File: config.mk
export PLATFORM = ihp-sg13g2
export DESIGN_NAME = mux_rr_arbiter
export DESIGN_NICKNAME = d
export VERILOG_FILES = /design/src/rtl/mux_rr_arbiter.sv
export SDC_FILE = /design/constraint.sdc
export NUM_CORES = 1
export LEC_CHECK = 0
export BUFFER_PORTS_ARGS = -buffer_cell sg13g2_buf_2
export CAP_MARGIN = 10
export CORE_AREA = 18 18 81 84
export CTS_CLUSTER_SIZE = 5
export DETAILED_ROUTE_END_ITERATION = 10
export DIE_AREA = 0 0 99 102
export SYNTH_ARGS = -nofsm -noshare
export SYNTH_HDL_FRONTEND = slang
export SYNTH_SLANG_ARGS = --single-unit
File: constraint.sdc
create_clock -name clk -period 1 [get_ports clk]
set_input_delay 0.2 -clock clk [delete_from_list [all_inputs] [get_ports clk]]
set_output_delay 0.2 -clock clk [all_outputs]
set_load 0.02 [all_outputs]
File: src/rtl/mux_rr_arbiter.sv
// mux_rr_arbiter: four-requester round-robin arbiter that drives a shared 4:1 mux.
//
// A two-state FSM (idle/grant) picks the first pending requester searched circularly
// from the one after the last owner. The grant lasts while the owner keeps its
// request high. Every grant is followed by exactly one idle cycle.
//
// Optional feature: define ARB_TIMEOUT_EN to compile in a hold counter. With it, an
// owner that has held for MAX_HOLD cycles is forced off when another requester is
// waiting.
//
// Ports:
//   clk        clock; all state changes on the rising edge
//   rst        synchronous active-high reset
//   req[3:0]   request lines, held high by each requester until it is done
//   a,b,c,d    data from requesters 0..3
//   gnt[3:0]   registered one-hot grant
//   sel[1:0]   registered index of the current or last owner (mux select)
//   y          shared mux output; 0 while no grant is active
//   valid      high exactly when gnt is nonzero
module mux_rr_arbiter #(
  parameter int unsigned MAX_HOLD = 8
) (
  input  logic       clk,
  input  logic       rst,
  input  logic [3:0] req,
  input  logic       a,
  input  logic       b,
  input  logic       c,
  input  logic       d,
  output logic [3:0] gnt,
  output logic [1:0] sel,
  output logic       y,
  output logic       valid
);

  if (MAX_HOLD < 2 || MAX_HOLD > 255) begin : g_bad_max_hold
    $error("MAX_HOLD must be in 2..255");
  end

  typedef enum logic {StIdle, StGrant} state_e;

  state_e     state_q, state_d;
  logic [3:0] gnt_q, gnt_d;
  logic [1:0] sel_q, sel_d;
  logic [1:0] ptr_q, ptr_d;

  // Circular priority search starting just after the last owner.
  logic [1:0] winner;
  logic [1:0] idx;
  logic       found;

  always_comb begin
    winner = ptr_q;
    idx    = '0;
    found  = 1'b0;
    for (int k = 1; k <= 4; k++) begin
      idx = ptr_q + 2'(k);
      if (!found && req[idx]) begin
        winner = idx;
        found  = 1'b1;
      end
    end
  end

  logic rel_now;

`ifdef ARB_TIMEOUT_EN
  localparam logic [7:0] HoldMax = 8'(MAX_HOLD - 1);

  logic [7:0] hold_q, hold_d;
  logic       contend;

  assign contend = |(req & ~gnt_q);
  assign rel_now = !req[sel_q] || ((hold_q == HoldMax) && contend);

  // Counts grant cycles; zero throughout idle so it is clear on every grant entry.
  always_comb begin
    hold_d = hold_q;
    if (state_q == StIdle) begin
      hold_d = '0;
    end else if (hold_q != HoldMax) begin
      hold_d = hold_q + 8'd1;
    end
  end

  always_ff @(posedge clk) begin
    if (rst) begin
      hold_q <= '0;
    end else begin
      hold_q <= hold_d;
    end
  end
`else
  assign rel_now = !req[sel_q];
`endif

  always_comb begin
    state_d = state_q;
    gnt_d   = gnt_q;
    sel_d   = sel_q;
    ptr_d   = ptr_q;
    unique case (state_q)
      StIdle: begin
        if (found) begin
          state_d = StGrant;
          gnt_d   = 4'(4'b0001 << winner);
          sel_d   = winner;
          ptr_d   = winner;
        end
      end
      StGrant: begin
        // sel keeps the last owner through the idle cycle.
        if (rel_now) begin
          state_d = StIdle;
          gnt_d   = '0;
        end
      end
    endcase
  end

  always_ff @(posedge clk) begin
    if (rst) begin
      state_q <= StIdle;
      gnt_q   <= '0;
      sel_q   <= '0;
      ptr_q   <= 2'd3;
    end else begin
      state_q <= state_d;
      gnt_q   <= gnt_d;
      sel_q   <= sel_d;
      ptr_q   <= ptr_d;
    end
  end

  logic mux_out;

  always_comb begin
    unique case (sel_q)
      2'd0:    mux_out = a;
      2'd1:    mux_out = b;
      2'd2:    mux_out = c;
      default: mux_out = d;
    endcase
  end

  assign gnt   = gnt_q;
  assign sel   = sel_q;
  assign valid = |gnt_q;
  assign y     = valid & mux_out;

endmodule

# --- Yosys cells after proc, flatten, opt, wreduce, memory -nomap -nowiden ---
# Index checks and enable logic that the tools add are counted.
word_totals:
  wordCells: 54
  ff_bits: 9
  in_bits: 10
op_classes:
  n_eq_ne: 4
  n_reduce_logical: 10
  addsub: 3
  n_lt_le_gt_ge: 5
  shift: 1
  muxes: 25
  bitwise_logic: 2
op_table:
  columns: ["operator", "n"]
  rows:
  - ["$lt 2x3->1 const B", 5]
  - ["$mux 1", 11]
  - ["$bmux 1 s2", 5]
  - ["$mux 2", 4]
  - ["$mux 4", 2]
  - ["$pmux 4 s2", 1]
  - ["$add 2x2->2 const B", 2]
  - ["$ne 2x2->1 const B", 2]
  - ["$reduce_and 2->1", 2]
  - ["$reduce_or 4->1", 1]
  - ["$shl 1x2->4 const A", 1]
  - ["$logic_and 1x1->1", 3]
  - ["$logic_not 1->1", 3]
  - ["$pmux 1 s3", 1]
  - ["$add 2x1->2 const B", 1]
  - ["$eq 2x1->1 const B", 1]
  - ["$eq 2x2->1 const B", 1]
  - ["$logic_not 2->1", 1]
  - ["$pmux 1 s2", 1]
  - ["$and 1x1->1", 1]
  - ["$not 1->1", 1]

# --- Logic depth before layout (Yosys ltp) ---
# Gate-level depths: netlist (run 1).
logic_depth:
  depth_word: 16
  mapped_depth: 5

# --- Worst setup path after synthesis (run 1) ---
# OpenSTA, ideal clock, no wires.
synth_timing:
  path_type: "register to register"
  start: "register sel_q[0] (netlist: sel[0])"
  end: "register gnt_q[2] (netlist: gnt[2])"
  setup_time_ps: 127
  path_slack_ps: 27
  arrival_time_ps: 846
  t_required_ps: 873
  n_path_buf: 0
  path_stages_with_launch: 6
  cell_sequence: "dfrbpq_1 > mux2_1 > a22oi_1 > and2_2 > nand2_2 > o21ai_1"
synth_via:
  elab_chain_len: 4
synth_rtl:
  columns: ["item", "line", "text"]
  rows:
  - ["start, declared", "44", "logic [1:0] sel_q, sel_d;"]
  - ["start signal, assigned", "130", "sel_q <= sel_d;"]
  - ["$bmux 1 s2", "94", "assign rel_now = !req[sel_q];"]
  - ["$mux 1 (not written as such)", "94", null]
  - ["$ne 2x2->1 (no line)", null, null]
  - ["$reduce_and 2->1 (no line)", null, null]
  - ["end signal, assigned", "129", "gnt_q <= gnt_d;"]
  - ["end, declared", "43", "logic [3:0] gnt_q, gnt_d;"]
# Every way passes these cells. The select of a mux whose other input is x is not followed.
# A chain may end at the register's enable or synchronous reset.

# --- Worst setup path in the final report (run 1) ---
layout_timing:
  start: "register sel_q[0] (netlist: sel[0])"
  end: "output y"
layout_via:
  elab_chain_len: 3
  elab_cells_between_ends: 5
layout_rtl:
  columns: ["item", "line", "text"]
  rows:
  - ["$eq 2x2->1, or another cell as far along", "138", "unique case (sel_q)"]
  - ["$pmux 1 s3 (*)", "138", null]
  - ["$and 1x1->1 (*)", "149", "assign y = valid & mux_out;"]
  - ["end, declared", "32", "output logic y,"]
# Mark *: on every way between the ends. The rest lies on a longest branch, timed or not.

==> flow_results.xml, run 1 <==
<?xml version="1.0" encoding="UTF-8"?>
<metrics>
  <group name="floorplanning">
    <metric name="core" unit="µm²">4010</metric>
    <metric name="top_level_ports" unit="">18</metric>
    <metric name="effective_utilization_at_floorplan" unit="%">25.9</metric>
    <metric name="num_tap_cells" unit="">0</metric>
    <metric name="die_area" unit="µm²">10100</metric>
    <metric name="row_count" unit="">17</metric>
    <metric name="fp.dieW" unit="µm">99</metric>
    <metric name="die_ht" unit="µm">102</metric>
  </group>
  <group name="global_routing">
    <metric name="grtUsageTotal" unit="%">3.02</metric>
    <metric name="grt_start_max_net_pins" unit="">9</metric>
    <metric name="first_global_vias" unit="">539</metric>
    <metric name="grt_first_pass_wirelength" unit="µm">3310</metric>
    <metric name="initial_antenna_violation_count" unit="">0</metric>
    <metric name="gr-total-overflow" unit="">0</metric>
  </group>
  <group name="power">
    <metric name="vdd_ir_drop_max" unit="mV">2.30</metric>
    <metric name="power.share.sequential" unit="%">60.3</metric>
    <metric name="share_clk_of_total_power" unit="%">14.5</metric>
    <metric name="internal_dissipation" unit="µW">710</metric>
    <metric name="portion_of_total_power_attributed_to_combinational_logic" unit="%">25.2</metric>
    <metric name="power_per_cell_area" unit="nW/µm²">698</metric>
    <metric name="switchingPower" unit="µW">219</metric>
    <metric name="leakagePower" unit="µW">0.170</metric>
    <metric name="sum_of_internal_switching_and_leakage_power" unit="µW">929</metric>
    <metric name="net_switching_share_of_the_total_power" unit="%">23.6</metric>
  </group>
  <group name="cells_and_area">
    <metric name="filler_cell_count" unit="">283</metric>
    <metric name="synthToLayoutAreaGrowth" unit="%">28.1</metric>
    <metric name="number_of_antenna_cells_inserted" unit="">0</metric>
    <metric name="share_of_layout_cells_above_drive_strength_1" unit="%">25.5</metric>
    <metric name="nNetsFinal" unit="">113</metric>
  </group>
  <group name="setup_path">
    <metric name="startpoint" unit="">sel[0]$_SDFFE_PP0P_</metric>
    <metric name="critical_path_capture_point" unit="">y</metric>
    <metric name="worstReg2RegEnd" unit="">gnt[0]$_SDFFE_PP0P_</metric>
    <metric name="critical_path_required" unit="ns">0.80</metric>
    <metric name="wp_data_arrival" unit="ns">0.79</metric>
    <metric name="timing.reg2reg.setup_slack" unit="ns">0.06</metric>
    <metric name="critical_path_class" unit="">reg2out</metric>
    <metric name="worstSetupEndpointType" unit="">output port</metric>
    <metric name="cp_max_fo" unit="">5</metric>
    <metric name="timing.reg2reg.worst_path_depth" unit="">5</metric>
    <metric name="startpoint_type" unit="">register</metric>
    <metric name="r2r-start" unit="">sel[0]$_SDFFE_PP0P_</metric>
  </group>
  <group name="clock_tree">
    <metric name="cts_tree" unit="">done</metric>
    <metric name="clk-insertion-delay-late" unit="ns">0.15</metric>
    <metric name="clock_sink_count" unit="">9</metric>
    <metric name="cts-buffers-inserted" unit="">3</metric>
    <metric name="clock_tree.htree_level_count" unit="">1</metric>
    <metric name="clock_path_buffers" unit="">2</metric>
    <metric name="path_clk_slew" unit="ns">0.05</metric>
    <metric name="clk_root_buffer_cell" unit="">sg13g2_buf_2</metric>
  </group>
  <group name="drt">
    <metric name="amount_of_wire_on_metal4_after_detailed_routing" unit="µm">22</metric>
    <metric name="dr_wl_metal3" unit="µm">804</metric>
    <metric name="antenna_left" unit="">0</metric>
    <metric name="route.vias.total" unit="">532</metric>
    <metric name="route.detailed.vias_per_inst" unit="">5.22</metric>
    <metric name="postRouteWirelength" unit="µm">2000</metric>
    <metric name="post_drt_wl_per_cell" unit="µm">19.6</metric>
    <metric name="drt_pre_antenna_iters" unit="">3</metric>
    <metric name="drt_iter0_drc" unit="">34</metric>
    <metric name="remaining_drc_errors" unit="">0</metric>
    <metric name="metal2_length" unit="µm">1180</metric>
  </group>
  <group name="logic_synthesis">
    <metric name="synth.distinct_cells" unit="">23</metric>
    <metric name="synth_seq_area_share" unit="%">42.4</metric>
    <metric name="ys.flop_type" unit="">sg13g2_dfrbpq_1</metric>
    <metric name="synth_warnings" unit="">1</metric>
    <metric name="synthesis.area" unit="µm²">1040</metric>
    <metric name="synth-seq-cells" unit="">9</metric>
    <metric name="syn_inst" unit="">69</metric>
    <metric name="post_synth.cell_area_avg" unit="µm²">15.1</metric>
  </group>
  <group name="timing">
    <metric name="timing.final.crit_share" unit="%">99.1</metric>
    <metric name="finalWorstSetupSlack" unit="ns">0.00879</metric>
    <metric name="slew_violations" unit="">0</metric>
    <metric name="fin_crit" unit="ns">0.991</metric>
    <metric name="timing_hold_violations_final" unit="">0</metric>
    <metric name="timing.max_slew.rel_slack" unit="%">92.1</metric>
    <metric name="grt_setup_unrepaired" unit="">yes</metric>
    <metric name="fanout_violations" unit="">0</metric>
    <metric name="achievable-frequency" unit="MHz">1010</metric>
    <metric name="tightestPinTransition" unit="ns">0.197</metric>
    <metric name="clock_skew" unit="ns">0.000576</metric>
    <metric name="setup-violations-final" unit="">0</metric>
    <metric name="finalSetupTns" unit="ns">0</metric>
  </group>
  <group name="place">
    <metric name="placement.setup.worst_slack" unit="ns">-0.0159</metric>
    <metric name="place.gp.congestion" unit="">0.455</metric>
    <metric name="port_buffers" unit="">17</metric>
    <metric name="dp_hpwl" unit="µm">1740</metric>
  </group>
  <group name="flow_run">
    <metric name="number_of_max_cap_violations" unit="">0</metric>
  </group>
  <group name="min_path">
    <metric name="min-delay-path-class" unit="">in2reg</metric>
  </group>
  <group name="outcome">
    <metric name="status" unit="">complete, no violations</metric>
  </group>
</metrics>
per-layer routing:
layer	track usage, %	part of all wire, %
Metal5	0	0
Metal3	4.35	40
Metal4	0	1.1
Metal2	8.13	59
Yosys cell counts (2+ instances only):
library cell / instances / area [µm²]
sg13g2_inv_1: 2 / 10.9
sg13g2_nand2b_1: 4 / 36.3
sg13g2_mux2_1: 2 / 36.3
sg13g2_nor2b_1: 2 / 18.1
sg13g2_nor3_1: 3 / 27.2
sg13g2_dfrbpq_1: 9 / 441
sg13g2_o21ai_1: 6 / 54.4
sg13g2_a21oi_1: 7 / 63.5
sg13g2_nand2_1: 10 / 72.6
sg13g2_nor2_1: 6 / 43.5
sg13g2_or4_1: 2 / 29.0
sg13g2_nand3_1: 3 / 27.2
sg13g2_and2_1: 2 / 18.1
sg13g2_or3_1: 2 / 25.4
repair_timing:
| action | 4_1_cts | 5_1_grt |
|---|---|---|
| hold buffers | 0 | 0 |
| resized for setup | 2 | 1 |
| setup endpoints to repair | 3 | 5 |
| endpoints found under the hold margin | 0 | 0 |
| pin swaps | 1 | 3 |
| setup buffers | 0 | 3 |
| gates cloned | 0 | 0 |
stage by stage:
| stage | util [%] | cells | area, µm² | hold WS (ns) |
|---|---|---|---|---|
| floorplan | - | 77 | 1100 | 0.253 |
| global placement | 31.4 | 95 | 1260 | 0.295 |
| detailed placement | 31.4 | 95 | 1260 | 0.301 |
| CTS | 32.6 | 99 | 1310 | 0.196 |
| global route | 33.2 | 102 | 1330 | 0.207 |
| finish | 33.2 | 102 | 1330 | 0.207 |
worst max-delay path, cell delays in order (launching register included):
cell and delay (ns):
sg13g2_dfrbpq_2 0.23, sg13g2_mux4_1 0.24, sg13g2_and2_1 0.09, sg13g2_buf_8 0.08
sequential cells by signal, summed over array words and instances, names as in the netlist:
name     count
ptr_q        2
state_q      1
sel          2
gnt          4
cell families after synthesis:
group | Yosys count | share of synthesized area (%)
AND/OR/NAND/NOR | 38 | 33.7
AO/OA/AOI/OAI | 16 | 15.0
other | 1 | 0.698
buffers and inverters | 2 | 1.05
multiplexers | 3 | 7.16
flip-flops | 9 | 42.4
power groups by stage:
stage	clock (µW)	sequential, µW	combinational (µW)
after CTS	145	560	231
after floorplan	0	572	130
final	135	560	234
after global placement	0	565	216
after detailed placement	0	566	219
after global routing	158	565	261
worst min path at each step:
stage	endpoint	slack [ns]	start	depth (start not counted)
after CTS	state_q$_SDFF_PP0_	0.20	rst	2
after floorplan	sel[1]$_SDFFE_PP0P_	0.25	rst	1
after global routing	state_q$_SDFF_PP0_	0.21	rst	2
final	state_q$_SDFF_PP0_	0.21	rst	2
after detailed placement	gnt[3]$_SDFFE_PP0P_	0.30	gnt[3]$_SDFFE_PP0P_	2
after global placement	gnt[3]$_SDFFE_PP0P_	0.29	gnt[3]$_SDFFE_PP0P_	2
layout make-up:
cell class                 count  area (µm²)  area share [%]
sequential                     9         445            33.4
tie                            9        65.3            4.90
clock buffer                   3        27.2            2.04
timing repair buffer          21         198            14.9
inverter                       2        10.9           0.817
clock inverter                 1        5.44           0.409
multi-input combinational     57         581            43.6
placed cells by master, fill, tap and decap left out:
cell and instances:
sg13g2_nand2_2 1, sg13g2_dfrbpq_1 7, sg13g2_a22oi_1 1, sg13g2_and2_1 2, sg13g2_nand2b_1 4, sg13g2_nand2_1 10
sg13g2_and2_2 1, sg13g2_dfrbpq_2 2, sg13g2_or3_1 2, sg13g2_mux2_1 2, sg13g2_nor2b_1 2, sg13g2_a21oi_2 1
sg13g2_or4_1 2, sg13g2_a21oi_1 7, sg13g2_tiehi 9, sg13g2_a21o_1 1, sg13g2_inv_1 3, sg13g2_buf_8 1
sg13g2_buf_2 19, sg13g2_nand3_1 3, sg13g2_nor4_2 1, sg13g2_nor3_1 3, sg13g2_o21ai_1 6, sg13g2_mux4_1 1
sg13g2_or2_1 1, sg13g2_buf_1 4, sg13g2_nor2_1 6
Power figures use the tool's default switching activity.
==> run 2, diff against run 1 <==
--- a/config.mk
+++ b/config.mk
@@ -11,6 +11,7 @@
 export CTS_CLUSTER_SIZE = 5
 export DETAILED_ROUTE_END_ITERATION = 10
 export DIE_AREA = 0 0 99 102
+export GPL_TIMING_DRIVEN = 0
 export SYNTH_ARGS = -nofsm -noshare
 export SYNTH_HDL_FRONTEND = slang
 export SYNTH_SLANG_ARGS = --single-unit
==> constraint.sdc (replaced) <==
create_clock -name clk -period 1 [get_ports clk]
set_input_delay 0.15 -clock clk [delete_from_list [all_inputs] [get_ports clk]]
set_output_delay 0.15 -clock clk [all_outputs]
set_load 0.02 [all_outputs]
==> flow_results.xml, run 2 (synthesis gave the netlist of run 1 again) <==
<?xml version="1.0" encoding="UTF-8"?>
<metrics>
  <group name="place">
    <metric name="dp_hpwl" unit="µm">1690</metric>
    <metric name="dpl_cell_area" unit="µm²">1260</metric>
    <metric name="place.gp.congestion" unit="">0.455</metric>
    <metric name="port_buffers" unit="">17</metric>
  </group>
  <group name="setup_path">
    <metric name="critical_path_slowest_stage_cell" unit="">sg13g2_or4_1</metric>
    <metric name="worstSetupEndpointType" unit="">register</metric>
    <metric name="cp_max_fo" unit="">8</metric>
    <metric name="critical_path_class" unit="">reg2reg</metric>
    <metric name="wp_data_arrival" unit="ns">0.99</metric>
    <metric name="cp_common_cell" unit="">sg13g2_o21ai_1</metric>
    <metric name="startpoint_type" unit="">register</metric>
    <metric name="path_buf_inv" unit="">1</metric>
    <metric name="critical_path_required" unit="ns">1.02</metric>
    <metric name="cp_top_family" unit="">simple AND/OR/NAND/NOR gates</metric>
    <metric name="critical_path.cell_chain" unit="">buf_8 -&gt; nand2b_1 -&gt; o21ai_1 -&gt; or4_1 -&gt; or3_1 -&gt; o21ai_1</metric>
    <metric name="slowest_delay" unit="ns">0.22</metric>
  </group>
  <group name="cells_and_area">
    <metric name="synthToLayoutAreaGrowth" unit="%">31.2</metric>
    <metric name="seqCellArea" unit="µm²">446</metric>
    <metric name="share_of_layout_cells_above_drive_strength_1" unit="%">26.9</metric>
    <metric name="number_of_antenna_cells_inserted" unit="">0</metric>
    <metric name="nNetsFinal" unit="">115</metric>
    <metric name="final_cell_mix" unit="">sg13g2_buf_2 (19), sg13g2_nand2_1 (10), sg13g2_tiehi (9), sg13g2_a21oi_1 (7)</metric>
    <metric name="multi_input_area" unit="µm²">581</metric>
    <metric name="layout.cell_area.non_filler" unit="µm²">1360</metric>
    <metric name="final_core_util" unit="%">34.0</metric>
    <metric name="largest_register_ffs" unit="">4</metric>
    <metric name="mostFrequentLayoutCell" unit="">sg13g2_buf_2</metric>
    <metric name="filler_cell_count" unit="">278</metric>
  </group>
  <group name="drt">
    <metric name="postRouteWirelength" unit="µm">2060</metric>
    <metric name="drt_iter0_drc" unit="">43</metric>
    <metric name="remaining_drc_errors" unit="">0</metric>
    <metric name="post_drt_wl_per_cell" unit="µm">19.8</metric>
    <metric name="route.vias.total" unit="">544</metric>
    <metric name="route.detailed.vias_per_inst" unit="">5.23</metric>
    <metric name="drt_pre_antenna_iters" unit="">4</metric>
    <metric name="antenna_left" unit="">0</metric>
  </group>
  <group name="timing">
    <metric name="slew_violations" unit="">0</metric>
    <metric name="fanout_violations" unit="">0</metric>
    <metric name="clock_skew" unit="ns">0.00253</metric>
    <metric name="finalSetupTns" unit="ns">0</metric>
    <metric name="fin_crit" unit="ns">0.968</metric>
    <metric name="timing.max_slew.rel_slack" unit="%">92.2</metric>
    <metric name="setup-violations-final" unit="">0</metric>
    <metric name="tightestPinTransition" unit="ns">0.196</metric>
    <metric name="timing_hold_violations_final" unit="">0</metric>
    <metric name="achievable-frequency" unit="MHz">1030</metric>
    <metric name="timing.final.crit_share" unit="%">96.8</metric>
    <metric name="grt_setup_unrepaired" unit="">yes</metric>
  </group>
  <group name="floorplanning">
    <metric name="core" unit="µm²">4010</metric>
    <metric name="die_area" unit="µm²">10100</metric>
    <metric name="num_tap_cells" unit="">0</metric>
    <metric name="top_level_ports" unit="">18</metric>
    <metric name="die_ht" unit="µm">102</metric>
    <metric name="row_count" unit="">17</metric>
    <metric name="effective_utilization_at_floorplan" unit="%">25.9</metric>
    <metric name="fp.dieW" unit="µm">99</metric>
  </group>
  <group name="power">
    <metric name="share_clk_of_total_power" unit="%">14.6</metric>
    <metric name="power.share.sequential" unit="%">58.9</metric>
    <metric name="sum_of_internal_switching_and_leakage_power" unit="µW">949</metric>
    <metric name="power_per_cell_area" unit="nW/µm²">696</metric>
    <metric name="leakagePower" unit="µW">0.169</metric>
    <metric name="internal_dissipation" unit="µW">723</metric>
    <metric name="portion_of_total_power_attributed_to_combinational_logic" unit="%">26.5</metric>
    <metric name="switchingPower" unit="µW">226</metric>
    <metric name="vdd_ir_drop_max" unit="mV">7.06</metric>
    <metric name="net_switching_share_of_the_total_power" unit="%">23.8</metric>
  </group>
  <group name="clock_tree">
    <metric name="cts_tree" unit="">done</metric>
    <metric name="clock_tree.htree_level_count" unit="">1</metric>
    <metric name="cts-buffers-inserted" unit="">3</metric>
    <metric name="cts_hold_buffers_added" unit="">0</metric>
    <metric name="path_clk_slew" unit="ns">0.06</metric>
    <metric name="clk-insertion-delay-late" unit="ns">0.15</metric>
    <metric name="clock_sink_count" unit="">9</metric>
    <metric name="clk_root_buffer_cell" unit="">sg13g2_buf_2</metric>
    <metric name="clock_path_buffers" unit="">2</metric>
  </group>
  <group name="global_routing">
    <metric name="grtUsageTotal" unit="%">3.01</metric>
    <metric name="first_global_vias" unit="">583</metric>
    <metric name="grt_first_pass_wirelength" unit="µm">3420</metric>
    <metric name="initial_antenna_violation_count" unit="">0</metric>
    <metric name="grt_start_max_net_pins" unit="">9</metric>
    <metric name="gr-total-overflow" unit="">0</metric>
  </group>
  <group name="flow_run">
    <metric name="number_of_max_cap_violations" unit="">0</metric>
  </group>
  <group name="min_path">
    <metric name="min-delay-path-class" unit="">in2reg</metric>
  </group>
  <group name="outcome">
    <metric name="status" unit="">complete, no violations</metric>
  </group>
</metrics>
-- run 2: cell count changes in the layout (fill, tap and decap cells not counted) --
cell             before  now
sg13g2_buf_8          1    2
sg13g2_dfrbpq_2       2    3
sg13g2_buf_1          4    5
sg13g2_dfrbpq_1       7    6
-- run 2: what timing repair did --
item | CTS | global route
pin swaps | 0 | 8
gates resized for setup | 3 | 3
setup buffers | 0 | 5
setup endpoints to repair | 3 | 3
-- run 2: cell type report --
class / instances / share of cell area, %
clock buffer: 3 / 1.99
clock inverter: 1 / 0.399
inverter: 2 / 0.798
multi-input combinational: 57 / 42.6
sequential: 9 / 32.7
tie: 9 / 4.79
timing repair buffer: 23 / 16.8
-- run 2: power groups by stage --
| stage | Clock [µW] | Sequential, µW | Combinational [µW] |
|---|---|---|---|
| 2_1_floorplan | 0 | 572 | 130 |
| 3_3_place_gp | 0 | 565 | 212 |
| 3_5_place_dp | 0 | 562 | 221 |
| 4_1_cts | 145 | 556 | 230 |
| 5_1_grt | 155 | 564 | 279 |
| 6_report | 138 | 559 | 252 |
-- run 2: worst paths after layout --
path / startpoint / to / cells past startpoint / slack, ns
max: ptr_q[1]$_SDFFE_PP1P_ / gnt[0]$_SDFFE_PP0P_ / 6 / 0.03
min: rst / state_q$_SDFF_PP0_ / 2 / 0.16
max reg2reg: ptr_q[1]$_SDFFE_PP1P_ / gnt[0]$_SDFFE_PP0P_ / 6 / 0.03
min reg2reg: gnt[1]$_SDFFE_PP0P_ / gnt[1]$_SDFFE_PP0P_ / 2 / 0.31
-- run 2: metal layers --
| metal | track usage [%] | up-vias | wire length [µm] |
|---|---|---|---|
| Metal5 | 0 | - | 0 |
| Metal4 | 0 | 0 | 28 |
| Metal3 | 4.76 | 8 | 811 |
| Metal2 | 7.57 | 225 | 1220 |
| Metal1 | - | 311 | - |
-- run 2: stage by stage --
step | instances | setup WS (ns) | hold slack, ns
after global routing | 104 | -0.0214 | 0.151
after CTS | 99 | 0.0104 | 0.151
after global placement | 94 | 0.0138 | 0.295
after detailed placement | 95 | -0.0211 | 0.299
after floorplan | 77 | 0.0268 | 0.203
final | 104 | 0.0325 | 0.159
==> run 3, diff against run 2 <==
--- a/config.mk
+++ b/config.mk
@@ -11,7 +11,7 @@
 export CTS_CLUSTER_SIZE = 5
 export DETAILED_ROUTE_END_ITERATION = 10
 export DIE_AREA = 0 0 99 102
-export GPL_TIMING_DRIVEN = 0
+export PLACE_DENSITY = 0.45
 export SYNTH_ARGS = -nofsm -noshare
 export SYNTH_HDL_FRONTEND = slang
 export SYNTH_SLANG_ARGS = --single-unit
==> flow_results.xml, run 3 (synthesis gave the netlist of run 1 again) <==
<?xml version="1.0" encoding="UTF-8"?>
<metrics>
  <group name="global_routing">
    <metric name="grt_first_pass_wirelength" unit="µm">3280</metric>
    <metric name="gr-total-overflow" unit="">0</metric>
    <metric name="grtUsageTotal" unit="%">3.06</metric>
    <metric name="grt_start_max_net_pins" unit="">8</metric>
    <metric name="initial_antenna_violation_count" unit="">0</metric>
    <metric name="first_global_vias" unit="">518</metric>
  </group>
  <group name="setup_path">
    <metric name="timing.reg2reg.setup_slack" unit="ns">0.00008</metric>
    <metric name="worstSetupEndpointType" unit="">output port</metric>
    <metric name="slowest_delay" unit="ns">0.22</metric>
    <metric name="wp_data_arrival" unit="ns">0.85</metric>
    <metric name="startpoint" unit="">sel[0]$_SDFFE_PP0P_</metric>
    <metric name="worstReg2RegEnd" unit="">gnt[2]$_SDFFE_PP0P_</metric>
    <metric name="r2r-start" unit="">sel[0]$_SDFFE_PP0P_</metric>
    <metric name="critical_path_slowest_stage_cell" unit="">sg13g2_mux4_1</metric>
    <metric name="startpoint_type" unit="">register</metric>
    <metric name="critical_path_class" unit="">reg2out</metric>
    <metric name="critical_path.cell_chain" unit="">buf_2 -&gt; mux4_1 -&gt; and2_1 -&gt; buf_2</metric>
    <metric name="cp_max_fo" unit="">3</metric>
    <metric name="timing.reg2reg.worst_path_depth" unit="">6</metric>
    <metric name="cp_common_cell" unit="">sg13g2_buf_2</metric>
    <metric name="critical_path_required" unit="ns">0.85</metric>
  </group>
  <group name="flow_run">
    <metric name="number_of_max_cap_violations" unit="">0</metric>
  </group>
  <group name="cells_and_area">
    <metric name="multi_input_area" unit="µm²">581</metric>
    <metric name="largest_register_ffs" unit="">4</metric>
    <metric name="final_cell_mix" unit="">sg13g2_buf_2 (21), sg13g2_nand2_1 (10), sg13g2_tiehi (9), sg13g2_dfrbpq_1 (8), sg13g2_a21oi_1 (7)</metric>
    <metric name="seqCellArea" unit="µm²">443</metric>
    <metric name="synthToLayoutAreaGrowth" unit="%">28.8</metric>
    <metric name="mostFrequentLayoutCell" unit="">sg13g2_buf_2</metric>
    <metric name="share_of_layout_cells_above_drive_strength_1" unit="%">24.8</metric>
    <metric name="number_of_antenna_cells_inserted" unit="">0</metric>
    <metric name="nNetsFinal" unit="">116</metric>
    <metric name="filler_cell_count" unit="">280</metric>
    <metric name="final-instance-count-excl-fill" unit="">105</metric>
    <metric name="layout.cell_area.non_filler" unit="µm²">1340</metric>
  </group>
  <group name="drt">
    <metric name="dr_wl_metal3" unit="µm">829</metric>
    <metric name="postRouteWirelength" unit="µm">2140</metric>
    <metric name="route.vias.total" unit="">550</metric>
    <metric name="metal2_length" unit="µm">1310</metric>
    <metric name="antenna_left" unit="">0</metric>
    <metric name="drt_iter0_drc" unit="">39</metric>
    <metric name="drt_pre_antenna_iters" unit="">4</metric>
    <metric name="amount_of_wire_on_metal4_after_detailed_routing" unit="µm">0</metric>
    <metric name="post_drt_wl_per_cell" unit="µm">20.3</metric>
    <metric name="remaining_drc_errors" unit="">0</metric>
    <metric name="route.detailed.vias_per_inst" unit="">5.24</metric>
  </group>
  <group name="timing">
    <metric name="setup-violations-final" unit="">0</metric>
    <metric name="finalSetupTns" unit="ns">0</metric>
    <metric name="slew_violations" unit="">0</metric>
    <metric name="timing.max_slew.rel_slack" unit="%">91.4</metric>
    <metric name="fanout_violations" unit="">0</metric>
    <metric name="tightestPinTransition" unit="ns">0.215</metric>
    <metric name="grt_setup_unrepaired" unit="">yes</metric>
    <metric name="whs" unit="ns">0.156</metric>
    <metric name="fin_crit" unit="ns">1.00</metric>
    <metric name="clock_skew" unit="ns">0.00636</metric>
    <metric name="timing.final.crit_share" unit="%">100</metric>
    <metric name="achievable-frequency" unit="MHz">1000</metric>
    <metric name="timing_hold_violations_final" unit="">0</metric>
  </group>
  <group name="power">
    <metric name="vdd_ir_drop_max" unit="mV">5.10</metric>
    <metric name="sum_of_internal_switching_and_leakage_power" unit="µW">930</metric>
    <metric name="share_clk_of_total_power" unit="%">15.2</metric>
    <metric name="power.share.sequential" unit="%">59.3</metric>
    <metric name="net_switching_share_of_the_total_power" unit="%">24.4</metric>
    <metric name="power_per_cell_area" unit="nW/µm²">695</metric>
    <metric name="portion_of_total_power_attributed_to_combinational_logic" unit="%">25.5</metric>
    <metric name="leakagePower" unit="µW">0.170</metric>
    <metric name="internal_dissipation" unit="µW">703</metric>
    <metric name="switchingPower" unit="µW">227</metric>
  </group>
  <group name="clock_tree">
    <metric name="clk_root_buffer_cell" unit="">sg13g2_buf_2</metric>
    <metric name="cts-buffers-inserted" unit="">3</metric>
    <metric name="clock_path_buffers" unit="">2</metric>
    <metric name="clock_tree.htree_level_count" unit="">1</metric>
    <metric name="path_clk_slew" unit="ns">0.06</metric>
    <metric name="clock_sink_count" unit="">9</metric>
    <metric name="cts_tree" unit="">done</metric>
    <metric name="clk-insertion-delay-late" unit="ns">0.16</metric>
  </group>
  <group name="place">
    <metric name="port_buffers" unit="">17</metric>
    <metric name="dp_hpwl" unit="µm">1740</metric>
    <metric name="placed_cells" unit="">97</metric>
    <metric name="dpl_cell_area" unit="µm²">1270</metric>
    <metric name="place.gp.congestion" unit="">0.471</metric>
  </group>
  <group name="floorplanning">
    <metric name="row_count" unit="">17</metric>
    <metric name="fp.dieW" unit="µm">99</metric>
    <metric name="die_ht" unit="µm">102</metric>
    <metric name="num_tap_cells" unit="">0</metric>
    <metric name="effective_utilization_at_floorplan" unit="%">25.9</metric>
    <metric name="core" unit="µm²">4010</metric>
    <metric name="top_level_ports" unit="">18</metric>
    <metric name="die_area" unit="µm²">10100</metric>
  </group>
  <group name="min_path">
    <metric name="timing.hold.worst_path_depth" unit="">2</metric>
    <metric name="min-delay-path-class" unit="">in2reg</metric>
    <metric name="min-delay-start" unit="">rst</metric>
    <metric name="hold_crit_endpoint" unit="">state_q$_SDFF_PP0_</metric>
  </group>
  <group name="outcome">
    <metric name="status" unit="">complete, no violations</metric>
  </group>
</metrics>
-- run 3: area by class of cell --
| cell class | count | area share, % |
|---|---|---|
| flip-flops and latches | 9 | 33.1 |
| repair buffers | 24 | 15.4 |
| multi-input cells | 57 | 43.4 |
| inverters | 2 | 0.813 |
| clock buffers | 3 | 2.03 |
| tie cells | 9 | 4.88 |
| clock inverters | 1 | 0.407 |
-- run 3: worst max path at each step --
stage                           to  slack [ns]  depth (start not counted)
5_1_grt        gnt[2]$_SDFFE_PP0P_       -0.07                          6
2_1_floorplan  gnt[2]$_SDFFE_PP0P_        0.03                          5
6_report                         y     0.00008                          4
3_5_place_dp   gnt[2]$_SDFFE_PP0P_        0.04                          5
3_3_place_gp   gnt[2]$_SDFFE_PP0P_        0.06                          5
4_1_cts                          y       -0.02                          4
-- run 3: per-stage QoR --
stage | setup slack, ns | util [%]
6_report | 0.0000830 | 33.4
2_1_floorplan | 0.0268 | -
3_3_place_gp | 0.0550 | 31.8
5_1_grt | -0.0664 | 33.4
3_5_place_dp | 0.0449 | 31.8
4_1_cts | -0.0206 | 32.9
-- run 3: layer usage --
metal	up-vias	part of all wire (%)	GRT usage, %
Metal1	314	-	-
Metal2	236	61	8.09
Metal3	0	39	4.50
Metal4	0	0	0
Metal5	-	0	0
-- run 3: power by group through the flow --
stage	registers (µW)	logic, µW	clock network (µW)
final	552	237	142
after global routing	556	266	160
after detailed placement	560	229	0
after CTS	552	234	153
after floorplan	572	130	0
after global placement	560	232	0
-- run 3: critical path, delay by kind of cell, from the launching register on --
kind	cells	cell delay [ns]
mux	1	0.22
flops	1	0.21
buf+inv	2	0.19
simple gates	1	0.08
-- run 3: timing repair --
action / CTS / global route
hold buffers: 0 / 0
pin swaps: 1 / 7
cloned: 0 / 0
setup buffers: 1 / 3
endpoints found under the setup margin: 1 / 4
resized for setup: 2 / 0
